The PDK used here is ASAP7 with modified .lib files: the timing, capacitance and power values were changed, while the .lef, .gds and wire RC files are unchanged. All results below are for the modified .lib, and differ from what the original PDK gives.

===== config.mk =====
export PLATFORM = asap7
export DESIGN_NAME = fwd_ctrl
export DESIGN_NICKNAME = d
export VERILOG_FILES = /design/src/rtl/fwd_ctrl.sv
export SDC_FILE = /design/constraint.sdc
export NUM_CORES = 1
export LEC_CHECK = 0
export ABC_AREA = 1
export BUFFER_PORTS_ARGS = -buffer_cell BUFx4_ASAP7_75t_R
export CORE_UTILIZATION = 45
export CORNER = TC
export DETAILED_ROUTE_END_ITERATION = 10
export GPL_TIMING_DRIVEN = 0
export HOLD_SLACK_MARGIN = 12.0
export PLACE_DENSITY = 0.7
export SLEW_MARGIN = 20
export SYNTH_ARGS = -nofsm -noshare
export SYNTH_HDL_FRONTEND = slang
export SYNTH_SLANG_ARGS = --single-unit
export TC_NLDM_LIB_FILES = /design/modified/asap7sc7p5t_AO_RVT_TT_nldm_211120.lib /design/modified/asap7sc7p5t_INVBUF_RVT_TT_nldm_220122.lib /design/modified/asap7sc7p5t_OA_RVT_TT_nldm_211120.lib /design/modified/asap7sc7p5t_SIMPLE_RVT_TT_nldm_211120.lib /design/modified/asap7sc7p5t_SEQ_RVT_TT_nldm_220123.lib
export TNS_END_PERCENT = 50

===== constraint.sdc =====
# times in ps, capacitances in fF
create_clock -name clock -period 190 [get_ports clock]
set_input_delay 19 -clock clock [delete_from_list [all_inputs] [get_ports clock]]
set_output_delay 19 -clock clock [all_outputs]
set_load 2 [all_outputs]

===== src/rtl/fwd_ctrl.sv =====
// fwd_ctrl: load-use stall detection and EX operand forwarding select generation
module fwd_ctrl (
  input  logic        clock,
  input  logic        reset,
  input  logic        id_valid,
  input  logic [4:0]  id_rs1,
  input  logic [4:0]  id_rs2,
  input  logic        id_use_rs1,
  input  logic        id_use_rs2,
  input  logic        id_a_pc,
  input  logic        id_b_imm,
  input  logic [4:0]  id_rd,
  input  logic        id_wen,
  input  logic        id_load,
  input  logic        flush,
  output logic        stall,
  output logic [1:0]  alu_a_sel,
  output logic [1:0]  alu_b_sel,
  output logic [15:0] stall_count
);
  logic       ex_valid, ex_wen, ex_load, mem_valid, mem_wen, mem_load;
  logic [4:0] ex_rd, mem_rd;
  logic       ex_p1, ex_p2, mem_p1, mem_p2, take;
  logic [1:0] a_nxt, b_nxt;
  logic [15:0] cnt_q;
  assign ex_p1  = ex_valid && ex_wen && ex_rd == id_rs1 && id_rs1 != 5'd0;
  assign ex_p2  = ex_valid && ex_wen && ex_rd == id_rs2 && id_rs2 != 5'd0;
  assign mem_p1 = mem_valid && mem_wen && mem_rd == id_rs1 && id_rs1 != 5'd0;
  assign mem_p2 = mem_valid && mem_wen && mem_rd == id_rs2 && id_rs2 != 5'd0;
  assign stall  = !reset && id_valid && !flush && ex_load &&
                  ((id_use_rs1 && ex_p1) || (id_use_rs2 && ex_p2));
  assign take   = id_valid && !stall && !flush;
  assign stall_count = cnt_q;
  // Operand selects for the instruction entering EX; a bubble always selects 00
  always_comb begin
    a_nxt = !take ? 2'b00 : id_a_pc ? 2'b01 : (id_use_rs1 && ex_p1) ? 2'b10 :
            (id_use_rs1 && mem_p1) ? 2'b11 : 2'b00;
    b_nxt = !take ? 2'b00 : id_b_imm ? 2'b01 : (id_use_rs2 && ex_p2) ? 2'b10 :
            (id_use_rs2 && mem_p2) ? 2'b11 : 2'b00;
  end
  // Advance the EX/MEM tracking slots every edge and count stall cycles
  always_ff @(posedge clock or posedge reset) begin
    if (reset) begin
      ex_valid  <= 1'b0;
      ex_wen    <= 1'b0;
      ex_load   <= 1'b0;
      ex_rd     <= 5'd0;
      mem_valid <= 1'b0;
      mem_wen   <= 1'b0;
      mem_load  <= 1'b0;
      mem_rd    <= 5'd0;
      alu_a_sel <= 2'b00;
      alu_b_sel <= 2'b00;
      cnt_q     <= 16'd0;
    end else begin
      mem_valid <= ex_valid;
      mem_wen   <= ex_wen;
      mem_load  <= ex_load;
      mem_rd    <= ex_rd;
      ex_valid  <= take;
      ex_wen    <= take && id_wen;
      ex_load   <= take && id_load;
      ex_rd     <= take ? id_rd : 5'd0;
      alu_a_sel <= a_nxt;
      alu_b_sel <= b_nxt;
      if (stall && cnt_q != 16'hFFFF) cnt_q <= cnt_q + 16'd1;
    end
  end
endmodule


===== asap7_excerpts/config.mk =====
# Excerpt of asap7/config.mk
# The design's config.mk overrides what is set with ?=.
export DONT_USE_CELLS          = *x1p*_ASAP7* *xp*_ASAP7*
export DONT_USE_CELLS          += SDF* ICG*
export IO_PLACER_H             ?= M4
export IO_PLACER_V             ?= M5
export MIN_ROUTING_LAYER       ?= M2
export MIN_CLK_ROUTING_LAYER   ?= M4
export MAX_ROUTING_LAYER       ?= M7

===== asap7_excerpts/tech.lef =====
# Excerpt of asap7/lef/asap7_tech_1x_201209.lef
LAYER M1
  TYPE ROUTING ;
  DIRECTION VERTICAL ;
  PITCH 0.036 ;
  WIDTH 0.018 ;
END M1
LAYER M2
  TYPE ROUTING ;
  DIRECTION HORIZONTAL ;
  WIDTH 0.018 ;
  PITCH 0.045 0.036 ;
END M2
LAYER M3
  TYPE ROUTING ;
  DIRECTION VERTICAL ;
  PITCH 0.036 ;
  WIDTH 0.018 ;
END M3
LAYER M4
  TYPE ROUTING ;
  DIRECTION HORIZONTAL ;
  PITCH 0.048 ;
  WIDTH 0.024 ;
END M4
LAYER M5
  TYPE ROUTING ;
  DIRECTION VERTICAL ;
  PITCH 0.048 ;
  WIDTH 0.024 ;
END M5
LAYER M6
  TYPE ROUTING ;
  DIRECTION HORIZONTAL ;
  PITCH 0.064 ;
  WIDTH 0.032 ;
END M6
LAYER M7
  TYPE ROUTING ;
  DIRECTION VERTICAL ;
  PITCH 0.064 ;
  WIDTH 0.032 ;
  TYPE ROUTING ;
  DIRECTION VERTICAL ;
END M7
# Excerpt of asap7/lef/asap7sc7p5t_28_R_1x_220121a.lef
SITE asap7sc7p5t
  CLASS CORE ;
  SIZE 0.054 BY 0.270 ;
END asap7sc7p5t

===== asap7_excerpts/setRC.tcl =====
# Excerpt of asap7/setRC.tcl
# kohm/um and fF/um, for estimates until the routed wires are extracted.
set_layer_rc -layer M2 -resistance 4.62311E-02 -capacitance 1.84542E-01
set_layer_rc -layer M3 -resistance 3.63251E-02 -capacitance 1.53955E-01
set_layer_rc -layer M4 -resistance 2.03083E-02 -capacitance 1.89434E-01
set_layer_rc -layer M5 -resistance 1.93005E-02 -capacitance 1.71593E-01
set_layer_rc -layer M6 -resistance 1.18619E-02 -capacitance 1.76146E-01
set_layer_rc -layer M7 -resistance 1.25311E-02 -capacitance 1.47030E-01
set_wire_rc -signal -resistance 3.23151E-02 -capacitance 1.73323E-01
set_wire_rc -clock -resistance 5.13971E-02 -capacitance 1.44549E-01

===== asap7_excerpts/modified/cells.lib =====
/* modified .lib: these are not the original PDK's values */
/* Excerpt of the modified library that the flow read. It holds, for a selection of cell families,
   the type with the most total area after synthesis of the first run. Some cells of the worst setup
   path after layout of the first run are included. Delay tables are given for some arcs of that
   path, cut to the rows and columns near its slews and loads. Of an arc's conditions, only those
   that set its delay on the path are kept. Further tables are examples, with their first few index
   points only. Units and nominal conditions, the same in each file, are given once. Everything else
   is left out. */
/* /design/modified/asap7sc7p5t_AO_RVT_TT_nldm_211120.lib (modified) */
library (asap7sc7p5t_AO_RVT_TT_nldm_211120) {
  delay_model : table_lookup;
  capacitive_load_unit (1,ff);
  leakage_power_unit : "1pW";
  time_unit : "1ps";
  voltage_unit : "1V";
  nom_voltage : 0.7;
  lu_table_template (delay_template_7x7_x1) {
    variable_1 : input_net_transition;
    variable_2 : total_output_net_capacitance;
  }
  cell (AOI21x1_ASAP7_75t_R) {
    area : 0.11664;
    leakage_power () {
      value : 76.1754;
    }
    pin (Y) {
      direction : output;
      function : "(!A1 * !B) + (!A2 * !B)";
      timing () {
        related_pin : "A1";
        timing_sense : negative_unate;
        timing_type : combinational;
        cell_rise (delay_template_7x7_x1) {
          index_1 ("5, 10");
          index_2 ("0.36, 0.72, 1.44");
          values ( \
            "6.99039, 8.29768, 10.8096", \
            "8.0574, 9.35229, 11.8793" \
          );
        }
      }
    }
    pin (A1) {
      direction : input;
      capacitance : 1.3684;
      rise_capacitance : 1.35156;
      fall_capacitance : 1.3684;
    }
    pin (A2) {
      direction : input;
      capacitance : 1.18485;
      rise_capacitance : 1.18485;
      fall_capacitance : 1.18383;
    }
    pin (B) {
      direction : input;
      capacitance : 1.39528;
      rise_capacitance : 1.39528;
      fall_capacitance : 1.39285;
    }
  }
}
/* /design/modified/asap7sc7p5t_INVBUF_RVT_TT_nldm_220122.lib (modified) */
library (asap7sc7p5t_INVBUF_RVT_TT_nldm_211120) {
  lu_table_template (delay_template_7x7_x1) {
    variable_1 : input_net_transition;
    variable_2 : total_output_net_capacitance;
  }
  cell (BUFx3_ASAP7_75t_R) {
    area : 0.08748;
    pin (Y) {
      direction : output;
      function : "A";
      timing () {
        related_pin : "A";
        timing_sense : positive_unate;
        timing_type : combinational;
        cell_rise (delay_template_7x7_x1) {
          index_1 ("10, 20");
          index_2 ("2.88, 5.76, 11.52");
          values ( \
            "14.0422, 17.0797, 22.7568", \
            "16.3948, 19.4119, 25.0281" \
          );
        }
      }
    }
    pin (A) {
      direction : input;
      capacitance : 0.503672;
      rise_capacitance : 0.503672;
      fall_capacitance : 0.503653;
    }
  }
  cell (BUFx6f_ASAP7_75t_R) {
    area : 0.1458;
    leakage_power () {
      value : 180.08;
    }
    pin (Y) {
      direction : output;
      function : "A";
    }
    pin (A) {
      direction : input;
      capacitance : 0.962296;
      rise_capacitance : 0.961352;
      fall_capacitance : 0.962296;
    }
  }
  cell (INVx1_ASAP7_75t_R) {
    area : 0.04374;
    leakage_power () {
      value : 23.0215;
    }
    pin (Y) {
      direction : output;
      function : "!A";
      timing () {
        related_pin : "A";
        timing_sense : negative_unate;
        timing_type : combinational;
        cell_rise (delay_template_7x7_x1) {
          index_1 ("5, 10");
          index_2 ("0.72, 1.44, 2.88");
          values ( \
            "6.28551, 8.95554, 14.1737", \
            "7.91642, 10.5705, 15.7547" \
          );
        }
      }
    }
    pin (A) {
      direction : input;
      capacitance : 0.52074;
      rise_capacitance : 0.52074;
      fall_capacitance : 0.520503;
    }
  }
}
/* /design/modified/asap7sc7p5t_OA_RVT_TT_nldm_211120.lib (modified) */
library (asap7sc7p5t_OA_RVT_TT_nldm_211120) {
  lu_table_template (delay_template_7x7_x1) {
    variable_1 : input_net_transition;
    variable_2 : total_output_net_capacitance;
  }
  cell (OA21x2_ASAP7_75t_R) {
    area : 0.10206;
    leakage_power () {
      value : 108.471;
    }
    pin (Y) {
      direction : output;
      function : "(A1 * B) + (A2 * B)";
      timing () {
        related_pin : "A1";
        timing_sense : positive_unate;
        timing_type : combinational;
        cell_rise (delay_template_7x7_x1) {
          index_1 ("5, 10, 20");
          index_2 ("1.44, 2.88");
          values ( \
            "20.1935, 23.7242", \
            "21.6495, 25.1778", \
            "24.8187, 28.2934" \
          );
        }
      }
    }
    pin (A1) {
      direction : input;
      capacitance : 0.654527;
      rise_capacitance : 0.645631;
      fall_capacitance : 0.654527;
    }
    pin (A2) {
      direction : input;
      capacitance : 0.690171;
      rise_capacitance : 0.68903;
      fall_capacitance : 0.690171;
    }
    pin (B) {
      direction : input;
      capacitance : 0.675732;
      rise_capacitance : 0.675732;
      fall_capacitance : 0.666831;
    }
  }
}
/* /design/modified/asap7sc7p5t_SIMPLE_RVT_TT_nldm_211120.lib (modified) */
library (asap7sc7p5t_SIMPLE_RVT_TT_nldm_211120) {
  lu_table_template (delay_template_7x7_x1) {
    variable_1 : input_net_transition;
    variable_2 : total_output_net_capacitance;
  }
  power_lut_template (power_template_7x7_x1) {
    variable_1 : input_transition_time;
    variable_2 : total_output_net_capacitance;
  }
  cell (AND2x2_ASAP7_75t_R) {
    area : 0.08748;
    leakage_power () {
      value : 67.4037;
    }
    pin (Y) {
      direction : output;
      function : "(A * B)";
      timing () {
        related_pin : "A";
        timing_sense : positive_unate;
        timing_type : combinational;
        cell_rise (delay_template_7x7_x1) {
          index_1 ("5, 10, 20");
          index_2 ("1.44, 2.88");
          values ( \
            "17.4632, 20.6834", \
            "18.5518, 21.7623", \
            "20.6265, 23.8314" \
          );
        }
      }
    }
    pin (A) {
      direction : input;
      capacitance : 0.478493;
      rise_capacitance : 0.478493;
      fall_capacitance : 0.465402;
    }
    pin (B) {
      direction : input;
      capacitance : 0.521059;
      rise_capacitance : 0.520765;
      fall_capacitance : 0.521059;
    }
  }
  cell (NAND2x1_ASAP7_75t_R) {
    area : 0.08748;
    leakage_power () {
      value : 52.0042;
    }
    pin (Y) {
      direction : output;
      function : "(!A) + (!B)";
    }
    pin (A) {
      direction : input;
      capacitance : 0.891165;
      rise_capacitance : 0.891165;
      fall_capacitance : 0.858574;
    }
    pin (B) {
      direction : input;
      capacitance : 0.891298;
      rise_capacitance : 0.889959;
      fall_capacitance : 0.891298;
    }
  }
  cell (NAND2x2_ASAP7_75t_R) {
    area : 0.1458;
    pin (Y) {
      direction : output;
      function : "(!A) + (!B)";
      timing () {
        related_pin : "A";
        timing_sense : negative_unate;
        timing_type : combinational;
        cell_rise (delay_template_7x7_x1) {
          index_1 ("5, 10, 20");
          index_2 ("2.88, 5.76, 11.52");
          values ( \
            "10.4084, 14.8664, 23.843", \
            "11.697, 16.2942, 25.2515", \
            "14.5782, 19.138, 28.117" \
          );
        }
      }
    }
    pin (A) {
      direction : input;
      capacitance : 1.72985;
      rise_capacitance : 1.72985;
      fall_capacitance : 1.66279;
    }
    pin (B) {
      direction : input;
      capacitance : 1.83557;
      rise_capacitance : 1.83433;
      fall_capacitance : 1.83557;
    }
  }
  cell (NOR2x1_ASAP7_75t_R) {
    area : 0.08748;
    leakage_power () {
      value : 50.8789;
    }
    pin (Y) {
      direction : output;
      function : "(!A * !B)";
      internal_power () {
        related_pin : "B";
        rise_power (power_template_7x7_x1) {
          index_1 ("5, 10, 20");
          index_2 ("0.72, 1.44, 2.88");
          values ( \
            "0.180184, 0.183715, 0.186253", \
            "0.174472, 0.179905, 0.181412", \
            "0.170549, 0.173445, 0.176661" \
          );
        }
      }
    }
    pin (A) {
      direction : input;
      capacitance : 1.07146;
      rise_capacitance : 1.03121;
      fall_capacitance : 1.07146;
    }
    pin (B) {
      direction : input;
      capacitance : 1.08838;
      rise_capacitance : 1.08838;
      fall_capacitance : 1.08574;
    }
  }
  cell (NOR2x2_ASAP7_75t_R) {
    area : 0.1458;
    pin (Y) {
      direction : output;
      function : "(!A * !B)";
      timing () {
        related_pin : "A";
        timing_sense : negative_unate;
        timing_type : combinational;
        cell_rise (delay_template_7x7_x1) {
          index_1 ("5, 10, 20, 40");
          index_2 ("1.44, 2.88");
          values ( \
            "5.1836, 6.77342", \
            "6.01255, 7.61266", \
            "7.32012, 9.10734", \
            "9.06532, 11.2108" \
          );
        }
      }
    }
    pin (A) {
      direction : input;
      capacitance : 2.06595;
      rise_capacitance : 1.99302;
      fall_capacitance : 2.06595;
    }
    pin (B) {
      direction : input;
      capacitance : 2.19439;
      rise_capacitance : 2.19439;
      fall_capacitance : 2.18657;
    }
  }
  cell (OR3x1_ASAP7_75t_R) {
    area : 0.08748;
    leakage_power () {
      value : 85.9443;
    }
    pin (Y) {
      direction : output;
      function : "(A) + (B) + (C)";
      timing () {
        related_pin : "A";
        timing_sense : positive_unate;
        timing_type : combinational;
        cell_rise (delay_template_7x7_x1) {
          index_1 ("5, 10");
          index_2 ("0.72, 1.44");
          values ( \
            "8.11587, 9.98265", \
            "9.13804, 11.0013" \
          );
        }
      }
    }
    pin (A) {
      direction : input;
      capacitance : 0.715726;
      rise_capacitance : 0.715726;
      fall_capacitance : 0.713189;
    }
    pin (B) {
      direction : input;
      capacitance : 0.669205;
      rise_capacitance : 0.655509;
      fall_capacitance : 0.669205;
    }
    pin (C) {
      direction : input;
      capacitance : 0.669551;
      rise_capacitance : 0.654577;
      fall_capacitance : 0.669551;
    }
  }
  cell (TIEHIx1_ASAP7_75t_R) {
    area : 0.04374;
    leakage_power () {
      value : 0.561173;
    }
    pin (H) {
      direction : output;
      function : "1";
    }
  }
  cell (XNOR2x1_ASAP7_75t_R) {
    area : 0.17496;
    pin (Y) {
      direction : output;
      function : "(A * B) + (!A * !B)";
      timing () {
        related_pin : "A";
        timing_sense : positive_unate;
        timing_type : combinational;
        when : "B";
        cell_rise (delay_template_7x7_x1) {
          index_1 ("10, 20");
          index_2 ("0.72, 1.44");
          values ( \
            "14.5407, 15.9991", \
            "16.7385, 18.1896" \
          );
        }
      }
    }
    pin (A) {
      direction : input;
      capacitance : 1.53476;
      rise_capacitance : 1.50122;
      fall_capacitance : 1.53476;
    }
    pin (B) {
      direction : input;
      capacitance : 1.53151;
      rise_capacitance : 1.52049;
      fall_capacitance : 1.53151;
    }
  }
  cell (XOR2x2_ASAP7_75t_R) {
    area : 0.16038;
    leakage_power () {
      value : 150.756;
    }
    pin (Y) {
      direction : output;
      function : "(A * !B) + (!A * B)";
      internal_power () {
        related_pin : "B";
        when : "!A";
        rise_power (power_template_7x7_x1) {
          index_1 ("5, 10, 20");
          index_2 ("1.44, 2.88");
          values ( \
            "0.209943, 0.216508", \
            "0.206971, 0.2139", \
            "0.204016, 0.210185" \
          );
        }
      }
    }
    pin (A) {
      direction : input;
      capacitance : 0.930045;
      rise_capacitance : 0.847538;
      fall_capacitance : 0.930045;
    }
    pin (B) {
      direction : input;
      capacitance : 0.981751;
      rise_capacitance : 0.981751;
      fall_capacitance : 0.97398;
    }
  }
}
/* /design/modified/asap7sc7p5t_SEQ_RVT_TT_nldm_220123.lib (modified) */
library (asap7sc7p5t_SEQ_RVT_TT_nldm_220123) {
  lu_table_template (delay_template_7x7) {
    variable_1 : input_net_transition;
    variable_2 : total_output_net_capacitance;
  }
  power_lut_template (passive_power_template_7x1) {
    variable_1 : input_transition_time;
  }
  cell (DFFASRHQNx1_ASAP7_75t_R) {
    area : 0.37908;
    leakage_power () {
      value : 251.043;
    }
    pin (QN) {
      direction : output;
      function : "IQN";
      timing () {
        related_pin : "CLK";
        timing_sense : non_unate;
        timing_type : rising_edge;
        cell_rise (delay_template_7x7) {
          index_1 ("20, 40");
          index_2 ("0.72, 1.44");
          values ( \
            "53.5478, 58.4899", \
            "58.8479, 63.7749" \
          );
        }
      }
    }
    pin (CLK) {
      direction : input;
      capacitance : 0.449012;
      rise_capacitance : 0.449012;
      fall_capacitance : 0.447263;
      internal_power () {
        when : "(!D * !RESETN * !SETN * !QN)";
        rise_power (passive_power_template_7x1) {
          index_1 ("5, 10, 20");
          values ( \
            "0.229632, 0.227133, 0.222936" \
          );
        }
      }
    }
    pin (D) {
      direction : input;
      capacitance : 0.544829;
      rise_capacitance : 0.544829;
      fall_capacitance : 0.541992;
    }
    pin (RESETN) {
      direction : input;
      capacitance : 0.717596;
      rise_capacitance : 0.717596;
      fall_capacitance : 0.715204;
    }
    pin (SETN) {
      direction : input;
      capacitance : 1.04707;
      rise_capacitance : 1.04492;
      fall_capacitance : 1.04707;
    }
    ff (IQN,IQNN) {
      clear : "!SETN";
      clocked_on : "CLK";
      next_state : "!D";
      preset : "!RESETN";
    }
  }
}

Results with the modified .lib:
# Word level (Yosys, flattened, before mapping)
# Cells that the tools add are included.
[totals]
regBits = 35
latch_bits = 0
ram_bits = 0
mem_bits_ro = 0
input_bits = 25
output_inout_bits = 21
mem_count = 0
[op_classes]
n_addsub = 1
n_mul = 0
n_div = 0
n_lt_le_gt_ge = 0
n_eq_ne = 5
shifts = 0
mux = 9
n_bitwise = 0
n_reduce_logical = 29
[ops]
columns = ["op", "count"]
rows = [
  ["1-bit logical AND", 23],
  ["5-bit equality test", 4],
  ["16-bit by 1-bit adder with 16-bit output, second input constant", 1],
  ["2-bit two-way mux", 8],
  ["16-bit inequality test, second input constant", 1],
  ["5-bit nonzero test", 2],
  ["5-bit two-way mux", 1],
  ["1-bit zero test", 3],
  ["1-bit logical OR", 1],
]

# Logic depth before layout (Yosys ltp)
# Gate-level depths: netlist of the first run.
[depth]
depth_word = 10
ltp_mapped = 12
ltp_nobuf = 12

# Worst setup path before layout of the first run
# OpenSTA, ideal clock, no wires.
[synth_path]
kind = "register to register"
start = "register ex_rd[1]"
end = "register cnt_q[5], in the netlist stall_count[5]"
t_arrival_ps = 195.7
path_slack_ps = -22.9
stages_incl_launch_ff = 12
path_cell_list = "DFFASRHQNx1 > XNOR2x1 > NOR2x1 > NAND2x1 > NOR2x1 > NOR2x2 > NOR2x2 > INVx5 > NOR2x2 > NOR2x1 > NOR2x1 > INVx3"
[synth_between]
elab_chain_len = 7
elab_cells_between_ends = 11
cone_classes = "2 x eq/ne; 9 x reduce/logical"
[synth_rtl]
columns = ["element", "line_no", "source"]
rows = [
  ["start: declaration", "22", "logic [4:0] ex_rd, mem_rd;"],
  ["start signal: assignment", "63", "ex_rd <= take ? id_rd : 5'd0;"],
  ["5-bit equality test (on tied branches)", "26, 27", ""],
  ["1-bit logical AND (on tied branches) (2 in a row)", "26, 27", ""],
  ["1-bit logical AND", "31", "((id_use_rs1 && ex_p1) || (id_use_rs2 && ex_p2));"],
  ["1-bit logical OR *", "31", ""],
  ["1-bit logical AND *", "30", "assign stall = !reset && id_valid && !flush && ex_load &&"],
  ["via stall", "16", "output logic stall,"],
  ["1-bit logical AND *", "66", "if (stall && cnt_q != 16'hFFFF) cnt_q <= cnt_q + 16'd1;"],
  ["end signal: assignment", "66", ""],
  ["end: declaration", "25", "logic [15:0] cnt_q;"],
]
# Mark *: on every way through the listed nets, which the timed path passes. The rest lies on a longest branch.
# A chain may end at the register's enable or synchronous reset.

# Worst setup path after layout of the first run
[layout_path]
start = "register ex_rd[3]"
end = "register cnt_q[1], in the netlist stall_count[1]"
[layout_between]
elab_chain_len = 7
elab_cells_between_ends = 11
cone_classes = "2 x eq/ne; 9 x reduce/logical"
[layout_rtl]
columns = ["element", "line_no"]
rows = [
  ["5-bit equality test (on tied branches)", "26, 27"],
  ["1-bit logical AND (on tied branches) (2 in a row)", "26, 27"],
  ["1-bit logical AND", "31"],
  ["1-bit logical OR *", "31"],
  ["1-bit logical AND *", "30"],
  ["1-bit logical AND *", "66"],
]
# Every way passes the cells marked *; elsewhere a longest branch is shown, timed or not.

# The excerpt's cells in the synthesized netlist of the first run
[synth_cells_by_type]
columns = ["cell", "count", "total_area_um2"]
rows = [
  ["DFFASRHQNx1", 35, 13.268],
  ["NOR2x1", 60, 5.249],
  ["XOR2x2", 14, 2.245],
  ["NAND2x1", 20, 1.750],
  ["XNOR2x1", 10, 1.750],
  ["INVx1", 33, 1.443],
  ["NOR2x2", 7, 1.021],
  ["AND2x2", 11, 0.962],
  ["NAND2x2", 5, 0.729],
  ["AOI21x1", 6, 0.700],
  ["BUFx6f", 4, 0.583],
  ["OR3x1", 5, 0.437],
  ["OA21x2", 3, 0.306],
  ["TIEHIx1", 1, 0.044],
  ["other types (20)", 48, 6.459],
  ["total", 262, 36.946],
]

# Worst setup path after layout of the first run, arc by arc
# Extracted parasitics: loads include the wires, and delays are computed at the effective capacitance, not at the whole load.
[layout_path_start]
kind = "register to register"
launch_clk_at_ps = 36.5
[layout_path_arcs]
columns = ["cell", "pins", "edges", "wire_delay_in_ps", "input_slew_ps", "fanout", "load_cap_fF", "cell_delay_ps", "t_out_ps"]
rows = [
  ["DFFASRHQNx1", "CLK to QN", "rise to rise", 0.0, 25.9, 1, 0.67, 54.8, 91.2],
  ["BUFx3", "A to Y", "rise to rise", 0.1, 17.2, 3, 3.94, 16.6, 107.9],
  ["XNOR2x1", "A to Y", "rise to rise", 0.5, 12.0, 1, 1.16, 15.8, 124.2],
  ["NOR2x1", "B to Y", "rise to fall", 0.1, 12.7, 1, 0.90, 5.7, 130.0],
  ["NAND2x1", "A to Y", "fall to rise", 0.1, 6.7, 1, 1.35, 10.5, 140.6],
  ["NOR2x1", "A to Y", "rise to fall", 0.2, 14.3, 2, 2.75, 10.2, 151.0],
  ["NOR2x2", "A to Y", "fall to rise", 0.2, 13.8, 2, 2.86, 8.1, 159.3],
  ["NOR2x2", "B to Y", "rise to fall", 0.2, 9.9, 4, 4.34, 7.3, 166.9],
  ["BUFx6f", "A to Y", "fall to fall", 0.4, 14.4, 3, 4.72, 14.8, 182.0],
  ["NAND2x2", "A to Y", "fall to rise", 0.2, 7.6, 7, 9.05, 20.2, 202.4],
  ["NOR2x1", "A to Y", "rise to fall", 1.4, 37.8, 1, 1.17, 11.0, 214.8],
  ["NOR2x1", "B to Y", "fall to rise", 0.1, 10.8, 1, 0.65, 5.3, 220.2],
]
[layout_path_end]
t_arrival_ps = 220.3
t_required_ps = 209.4
path_slack_ps = -10.9

Results with the modified .lib:
==> reports/results.ini, run 1 <==
[yosys]
synth_flop_cell = DFFASRHQNx1
yosysUniqueCellTypes = 34
synth_top_cell_area_share = 0.359
ys_seq_area_frac = 0.359
netlist_area_um2 = 36.9
syn-instance-count = 262
ys_ff_latch = 35
yosysWarnings = 1
yosysTopAreaCell = DFFASRHQNx1
synth_area_leaders = DFFASRHQNx1, NOR2x1, XOR2x2
syn_area_per_cell_um2 = 0.141
synth_common_cells = NOR2x1, DFFASRHQNx1, INVx1
async_flop_share = 1.00
yosysMostFrequentCell = NOR2x1

[status]
violations = negative setup slack
outcome = finished with violations

[cells_and_area]
area_growth_pct = 37.4
num-fill-cells = 417
num-nets-final = 427
num_antenna_cells = 0
instances_no_fill = 469
final_area_um2 = 50.8
drive_gt1_frac = 0.424

[setup_path]
worst-setup-path-type = register to register
critPathMaxFanout = 7
r2r-start = ex_rd[3]$_DFF_PP0_
reg2regPathDepth = 11
crit_path_end_kind = register
reg2reg_slack_ps = -11
critPathLaunchType = register
crit_arrival_ps = 220
rr_endpoint = stall_count[1]$_DFFE_PP0P_
required_ps = 209

[worst_hold_path]
min_to = alu_b_sel[1]$_DFF_PP0_
hp-start = id_rs2[0]
holdPathStages = 6
min_path_type = input pin to register

[pwr]
powerDensity_mw_per_mm2 = 6190
p_leak_uw = 0.0245
ir_drop_mv = 2.37

[placed_design]
dp.final_hpwl_um = 501
placed_area_um2 = 44.8
gp_congestion = 0.547
numPortBuffers = 41
place_ws_ps = -35.9
placedCellCount = 405

[sta]
period_share = 1.06
tightest_slew_ps = 98.5
rsz0062_at_grt = true
finClkSkew_ps = 4.82
slew_headroom = 0.692
hold_viol_final = 0
max_freq_mhz = 4980
setup_ws_ps = -10.9
finalMaxSlewViolations = 0
hold_slack_ps = 12.5
final-setup-viol-count = 24
fin_crit_ps = 201

[floorplan]
pin_count = 46
die_h_um = 11.1
core_area_um2 = 80.4
die_w_um = 11.1
rows = 33
die_area_um2 = 122
start_util = 0.460

[detailed_routing]
detail-route-antenna-nets = 0
first_pass_iters = 2
drcViolationCount = 0
wl_m3_um = 354
via_per_inst = 5.39
drt_iter0_markers = 56
wire_per_inst_um = 1.44
vias = 2530
dr_wl_m4_um = 46
drt-m2-wl_um = 249
top_layer = M5
routed_wl_um = 677

[cts]
h-tree-depth = 2
clock_sinks = 35
cts_buffers = 5
clk_pin_slew_worst_paths_ps = 26
clk_path_buf_depth = 2
clk_latency_ps = 36
root_buffer = BUFx2
cts_tree = built

[grt]
grt_overflow = 0
grt_max_degree = 14
grt_pass1_vias = 2516
track_usage = 0.0733
grt_pass1_wl_mm = 1.16

[job]
drv_cap = 0

## flip-flops by register name (all words and copies together), names as in the netlist, 2 cells and up
signal       flops
alu_a_sel        2
alu_b_sel        2
ex_rd            5
mem_rd           5
stall_count     16
## layer usage
layer	vias to the layer above	GRT usage
M4	27	0.0191
M3	96	0.158
M5	0	0.0253
M7	-	0
M6	0	0
M2	1393	0.154
M1	1014	-
## where the power goes
part / internal (µW) / total (µW) / leakage [µW] / switching [µW]
clock network: 46.0 / 118 / 0.000383 / 72.0
logic: 36.4 / 77.0 / 0.0195 / 40.6
registers: 116 / 119 / 0.00456 / 2.83
## per-stage QoR
stage	power [µW]	util	setup TNS, ps
3_5_place_dp	191	0.558	-643
5_1_grt	327	0.632	-373
3_3_place_gp	189	0.554	-614
2_1_floorplan	173	-	-306
6_report	314	0.632	-162
4_1_cts	316	0.623	-136
## how the worst max path moves through the flow
stage | endpoint | slack [ps] | startpoint
2_1_floorplan | stall_count[0]$_DFFE_PP0P_ | -21 | ex_rd[1]$_DFF_PP0_
3_3_place_gp | stall_count[0]$_DFFE_PP0P_ | -34 | ex_rd[0]$_DFF_PP0_
3_5_place_dp | stall_count[0]$_DFFE_PP0P_ | -36 | ex_rd[1]$_DFF_PP0_
4_1_cts | stall_count[3]$_DFFE_PP0P_ | -10 | ex_rd[3]$_DFF_PP0_
5_1_grt | stall_count[1]$_DFFE_PP0P_ | -19 | stall_count[10]$_DFFE_PP0P_
6_report | stall_count[1]$_DFFE_PP0P_ | -11 | ex_rd[3]$_DFF_PP0_
## cells in the final DEF, fill, tap and decap left out, types with 8 or more instances in the layout
master,instances
NOR2x2,8
BUFx6f,13
INVx1,32
TIEHIx1,35
BUFx4,41
XOR2x2,14
AND2x2,11
NOR3x1,12
BUFx3,28
XNOR2x1,10
NOR2x1,61
DFFASRHQNx1,35
NAND2x1,20
BUFx2,28
## timing repair
action	4_1_cts	5_1_grt
setup endpoints to repair	29	27
gates resized for setup	9	2
hold buffers	21	0
gates cloned	3	0
pin swaps	14	6
hold endpoints to repair	22	0
setup buffers	26	6
## cells by family after synthesis
group,count (synthesis),share of synthesized area
compound gates,16,0.0517
xor+xnor,28,0.126
buf+inv,49,0.0789
flops,35,0.359
other cells,1,0.00118
simple gates,133,0.383
## final cells by class
class | instances | area, µm² | area share
buffer | 6 | 0.729 | 0.0144
clock buffer | 8 | 0.758 | 0.0149
inverter | 43 | 2.25 | 0.0442
multi-input combinational | 180 | 21.2 | 0.418
sequential | 35 | 13.3 | 0.261
tap | 66 | 1.92 | 0.0379
tie | 35 | 1.53 | 0.0302
timing repair buffer | 96 | 9.08 | 0.179
## critical path: stages (launching register included)
cell         delay [ps]
DFFASRHQNx1          55
BUFx3                17
XNOR2x1              16
NOR2x1                6
NAND2x1              11
NOR2x1               10
NOR2x2                8
NOR2x2                7
BUFx6f               15
NAND2x2              20
NOR2x1               11
NOR2x1                5
(Power assumes the default switching activity.)
==> run 2, diff against run 1 <==
- RECOVER_POWER: not set -> 100
Results with the modified .lib:
==> reports/results.ini, run 2 (synthesis results as in run 1) <==
[cells_and_area]
num-nets-final = 427  ; unchanged
largest_register_ffs = 16  ; unchanged
area_growth_pct = 36.9
final_area_um2 = 50.6  ; -0.37%
drive_gt1_frac = 0.424  ; unchanged
multiInputGateArea_um2 = 21.2  ; unchanged
final_cell_mix = NOR2x1, BUFx4, DFFASRHQNx1, TIEHIx1, BUFx2
final_common_cell = NOR2x1
num_antenna_cells = 0  ; unchanged
num-fill-cells = 421  ; +0.96%
regArea_um2 = 13.3  ; unchanged

[pwr]
powerDensity_mw_per_mm2 = 6200  ; +0.12%
p_leak_uw = 0.0243  ; -0.83%
ir_drop_mv = 2.38  ; +0.35%

[cts]
cts_buffers = 5  ; unchanged
cts_tree = built
clock_sinks = 35  ; unchanged
clk_path_buf_depth = 2  ; unchanged
h-tree-depth = 2  ; unchanged
clk_latency_ps = 36  ; about the same
clk_pin_slew_worst_paths_ps = 26  ; about the same
root_buffer = BUFx2

[placed_design]
gp_congestion = 0.547  ; unchanged
numPortBuffers = 41  ; unchanged
dp.final_hpwl_um = 501  ; unchanged
placed_area_um2 = 44.8  ; unchanged

[sta]
slew_headroom = 0.720  ; +0.0282
finalMaxSlewViolations = 0  ; unchanged
final-setup-viol-count = 24  ; unchanged
rsz0062_at_grt = true
finClkSkew_ps = 4.61  ; -0.209 ps
tightest_slew_ps = 89.5  ; -9.03 ps
max_freq_mhz = 4970  ; -0.14%
fin_crit_ps = 201  ; +0.288 ps
hold_viol_final = 0  ; unchanged
hold_slack_ps = 12.3  ; -0.196 ps
period_share = 1.06  ; +0.00151
setup_ws_ps = -11.2  ; -0.288 ps

[detailed_routing]
via_per_inst = 5.40  ; +0.12%
vias = 2533  ; +0.12%
wire_per_inst_um = 1.44  ; -0.15%
drt_iter0_markers = 34  ; -39%
first_pass_iters = 2  ; unchanged
drt-m2-wl_um = 249  ; unchanged
drcViolationCount = 0  ; unchanged
routed_wl_um = 676  ; -0.15%
wl_m3_um = 354  ; unchanged
detail-route-antenna-nets = 0  ; unchanged
dr_wl_m4_um = 45  ; -2.2%

[grt]
grt_overflow = 0  ; unchanged
grt_pass1_vias = 2516  ; unchanged
grt_pass1_wl_mm = 1.16  ; unchanged
grt_max_degree = 14  ; unchanged
track_usage = 0.0733  ; unchanged

[setup_path]
path_delay_family = simple AND/OR/NAND/NOR gates
cp_slowest_stage_delay_ps = 53  ; -2 ps
crit_path_end_kind = register
r2r-start = ex_rd[2]$_DFF_PP0_
reg2reg_slack_ps = -11  ; about the same
path_common_cell = NOR2x1
crit_arrival_ps = 221  ; about the same
required_ps = 210  ; about the same
cp_cell_sequence = BUFx2 > XNOR2x1 > NOR2x1 > NAND2x1 > NOR2x1 > NOR2x2 > NOR2x2 > BUFx6f > NAND2x2 > NOR2x1 > NOR2x1
worst-setup-path-type = register to register
startpoint = ex_rd[2]$_DFF_PP0_
critPathLaunchType = register
slowest_stage = DFFASRHQNx1
critPathMaxFanout = 7  ; unchanged
crit_buf_inv = 2  ; unchanged

[status]
outcome = finished with violations
violations = negative setup slack

[floorplan]
die_h_um = 11.1  ; unchanged
core_area_um2 = 80.4  ; unchanged
rows = 33  ; unchanged
die_area_um2 = 122  ; unchanged
pin_count = 46  ; unchanged
die_w_um = 11.1  ; unchanged
start_util = 0.460  ; unchanged

[job]
drv_cap = 0  ; unchanged

[worst_hold_path]
min_path_type = input pin to async pin

==> run 2: cell types whose count changed in the layout (fill, tap and decap cells not counted) <==
cell	before	now
BUFx2	28	33
BUFx6f	13	11
BUFx3	28	25
==> run 2: final timing paths <==
| path | end | cells past startpoint |
|---|---|---|
| max in group asynchronous | stall_count[10]$_DFFE_PP0P_ | 4 |
| min | ex_rd[2]$_DFF_PP0_ | 3 |
| max reg2reg | stall_count[1]$_DFFE_PP0P_ | 11 |
| min in group clock | alu_b_sel[1]$_DFF_PP0_ | 6 |
| max | stall_count[1]$_DFFE_PP0P_ | 11 |
| min reg2reg | mem_valid$_DFF_PP0_ | 1 |
==> run 2: layout make-up <==
type,instances,area share
buffer,6,0.0144
clock buffer,8,0.0150
inverter,43,0.0444
multi-input combinational,180,0.420
sequential,35,0.262
tap,66,0.0381
tie,35,0.0303
timing repair buffer,96,0.176
==> run 2: per-stage QoR <==
step / util / setup slack, ps / TNS, ps / cells / total power [µW]
global route: 0.629 / -19.2 / -375 / 469 / 326
finish: 0.629 / -11.2 / -170 / 469 / 314
global placement: 0.554 / -33.7 / -614 / 403 / 189
detailed placement: 0.558 / -35.9 / -643 / 405 / 191
CTS: 0.623 / -9.83 / -136 / 463 / 316
floorplan: - / -21.3 / -306 / 296 / 173
==> run 2: worst min-delay path: stages <==
cell,delay [ps]
BUFx2,11
BUFx4,17
INVx1,36
==> run 2: power breakdown <==
group	switching [µW]	internal [µW]	leakage (µW)
combinational	40.5	35.7	0.0193
sequential	2.83	116	0.00456
clock	72.1	46.0	0.000383
==> run 2: metal layers <==
metal / global-route usage / vias up / part of all wire
M1: - / 1014 / -
M2: 0.154 / 1385 / 0.37
M3: 0.158 / 107 / 0.52
M4: 0.0191 / 27 / 0.067
M5: 0.0253 / 0 / 0.038
M6: 0 / 0 / 0
M7: 0 / - / 0
==> run 2: what timing repair did <==
action | CTS | global route
gates resized for setup | 9 | 2
endpoints found under the hold margin | 22 | 0
pin swaps | 14 | 6
gates cloned | 3 | 0
setup buffers | 26 | 6
endpoints found under the setup margin | 29 | 27
hold buffers | 21 | 0
==> run 3, diff against run 2 <==
- CORE_UTILIZATION: 45 -> 50
- PLACE_DENSITY: 0.7 -> 0.76
Results with the modified .lib:
==> reports/results.ini, run 3 (synthesis results as in run 1) <==
[status]
outcome = finished with violations
violations = negative setup slack

[cts]
clk_latency_ps = 37  ; about the same
clk_pin_slew_worst_paths_ps = 27  ; about the same
clock_sinks = 35  ; unchanged
h-tree-depth = 2  ; unchanged
cts_tree = built
clk_path_buf_depth = 2  ; unchanged
root_buffer = BUFx2
cts_buffers = 5  ; unchanged

[grt]
grt_use_m2 = 0.157  ; +0.00357
grt_pass1_wl_mm = 1.13  ; -2.8%
grt-busiest-layer = M3
m3_usage = 0.172  ; +0.0134
track_usage = 0.0785  ; +0.00512
grt_overflow = 0  ; unchanged
globalRoutem4Util = 0.0269  ; +0.00780
grt_max_degree = 15  ; +1
grt_pass1_vias = 2652  ; +5.4%

[sta]
setup_ws_ps = -11.7  ; -0.520 ps
finClkSkew_ps = 3.72  ; -0.896 ps
slew_headroom = 0.780  ; +0.0599
finalMaxSlewViolations = 0  ; unchanged
hold_viol_final = 0  ; unchanged
fin_crit_ps = 202  ; +0.520 ps
tightest_slew_ps = 70.3  ; -19.2 ps
period_share = 1.06  ; +0.00274
hold_slack_ps = 18.5  ; +6.24 ps
rsz0062_at_grt = true
max_freq_mhz = 4960  ; -0.26%
final-setup-viol-count = 22  ; -8.3%

[setup_path]
crit_arrival_ps = 223  ; +2 ps
reg2regPathDepth = 13  ; +2
crit_path_end_kind = register
required_ps = 212  ; +2 ps
critPathLaunchType = register
worst-setup-path-type = register to register
critPathMaxFanout = 5  ; -2

[pwr]
ir_drop_mv = 2.69  ; +13%
fin_total_pwr_uw = 301  ; -4.1%
p_leak_uw = 0.0246  ; +1.4%
powerDensity_mw_per_mm2 = 5930  ; -4.4%

[floorplan]
core_area_um2 = 71.4  ; -11%
die_h_um = 10.6  ; -4.2%
start_util = 0.517  ; +0.0575
pin_count = 46  ; unchanged
die_w_um = 10.6  ; -4.2%
rows = 31  ; -6.1%
die_area_um2 = 112  ; -8.2%

[cells_and_area]
regArea_um2 = 13.3  ; unchanged
num-fill-cells = 354  ; -16%
num_antenna_cells = 0  ; unchanged
multiInputGateArea_um2 = 21.2  ; -0.14%
final_area_um2 = 50.7  ; +0.32%
final_common_cell = NOR2x1
num-nets-final = 430  ; +0.70%
final_cell_mix = NOR2x1, BUFx4, BUFx2, DFFASRHQNx1, TIEHIx1
drive_gt1_frac = 0.431  ; +0.00672
area_growth_pct = 37.3
largest_register_ffs = 16  ; unchanged

[detailed_routing]
drcViolationCount = 0  ; unchanged
detail-route-antenna-nets = 0  ; unchanged
vias = 2534  ; +0.039%
via_per_inst = 5.41  ; +0.25%
routed_wl_um = 654  ; -3.3%
first_pass_iters = 4  ; +2
wire_per_inst_um = 1.40  ; -3.0%
drt_iter0_markers = 31  ; -8.8%

[placed_design]
dp.final_hpwl_um = 484  ; -3.3%
placed_area_um2 = 44.7  ; -0.26%
gp_congestion = 0.530  ; -3.0%
numPortBuffers = 41  ; unchanged

[worst_hold_path]
min_path_type = input pin to async pin

[job]
drv_cap = 0  ; unchanged

[run 3: cell types whose count changed in the layout (fill, tap and decap cells not counted), sizes merged]
| cell | change |
|---|---|
| BUF | +1 |
| NAND2 | -1 |
| INV | +3 |
[run 3: final cells by class]
type | instances | share of cell area
clock buffers | 5 | 0.00718
clock inverters | 3 | 0.00546
plain buffers | 6 | 0.0144
flip-flops and latches | 35 | 0.261
well taps | 62 | 0.0356
tie cells | 35 | 0.0302
inverters | 43 | 0.0443
multi-input cells | 179 | 0.418
repair buffers | 100 | 0.184
[run 3: per-stage QoR]
| stage | instances | utilization | setup WS (ps) | setup TNS (ps) |
|---|---|---|---|---|
| floorplan | 296 | - | -21.3 | -306 |
| global placement | 399 | 0.622 | -35.9 | -625 |
| detailed placement | 401 | 0.626 | -38.1 | -661 |
| CTS | 464 | 0.706 | -12.3 | -153 |
| global route | 468 | 0.710 | -19.3 | -336 |
| finish | 468 | 0.710 | -11.7 | -147 |
[run 3: final timing paths]
| kind | from | end | slack, ps |
|---|---|---|---|
| min in group clock | id_a_pc | alu_a_sel[1]$_DFF_PP0_ | 20 |
| max reg2reg | ex_rd[2]$_DFF_PP0_ | stall_count[5]$_DFFE_PP0P_ | -12 |
| min | reset | mem_rd[1]$_DFF_PP0_ | 19 |
| max | ex_rd[2]$_DFF_PP0_ | stall_count[5]$_DFFE_PP0P_ | -12 |
| min reg2reg | ex_wen$_DFF_PP0_ | mem_wen$_DFF_PP0_ | 49 |
| max in group asynchronous | reset | stall_count[12]$_DFFE_PP0P_ | 111 |
[run 3: critical path, stage by stage (launching register included)]
cell,delay [ps]
DFFASRHQNx1,53
BUFx2,19
XNOR2x1,17
NOR2x1,7
NAND2x1,8
NOR2x1,12
NOR2x2,9
NOR2x2,7
BUFx6f,15
INVx8,8
NOR2x2,10
NOR2x1,8
NOR2x1,7
INVx3,5
[run 3: power by group]
part	switching, µW	leakage, µW	internal (µW)
logic	40.9	0.0198	36.2
registers	2.71	0.00456	116
clock network	79.5	0.000300	25.1
[run 3: what timing repair did]
item / in CTS / in global routing
setup endpoints to repair: 29 / 28
setup buffers: 27 / 4
resized for setup: 7 / 2
pin swaps: 10 / 5
cloned: 2 / 0
hold buffers: 26 / 0
endpoints found under the hold margin: 20 / 0
[run 3: metal layers]
metal  routed length [µm]  part of all wire
M7                      0                 0
M6                      0                 0
M5                     26             0.040
M4                     60             0.092
M3                    343              0.52
M2                    224              0.34
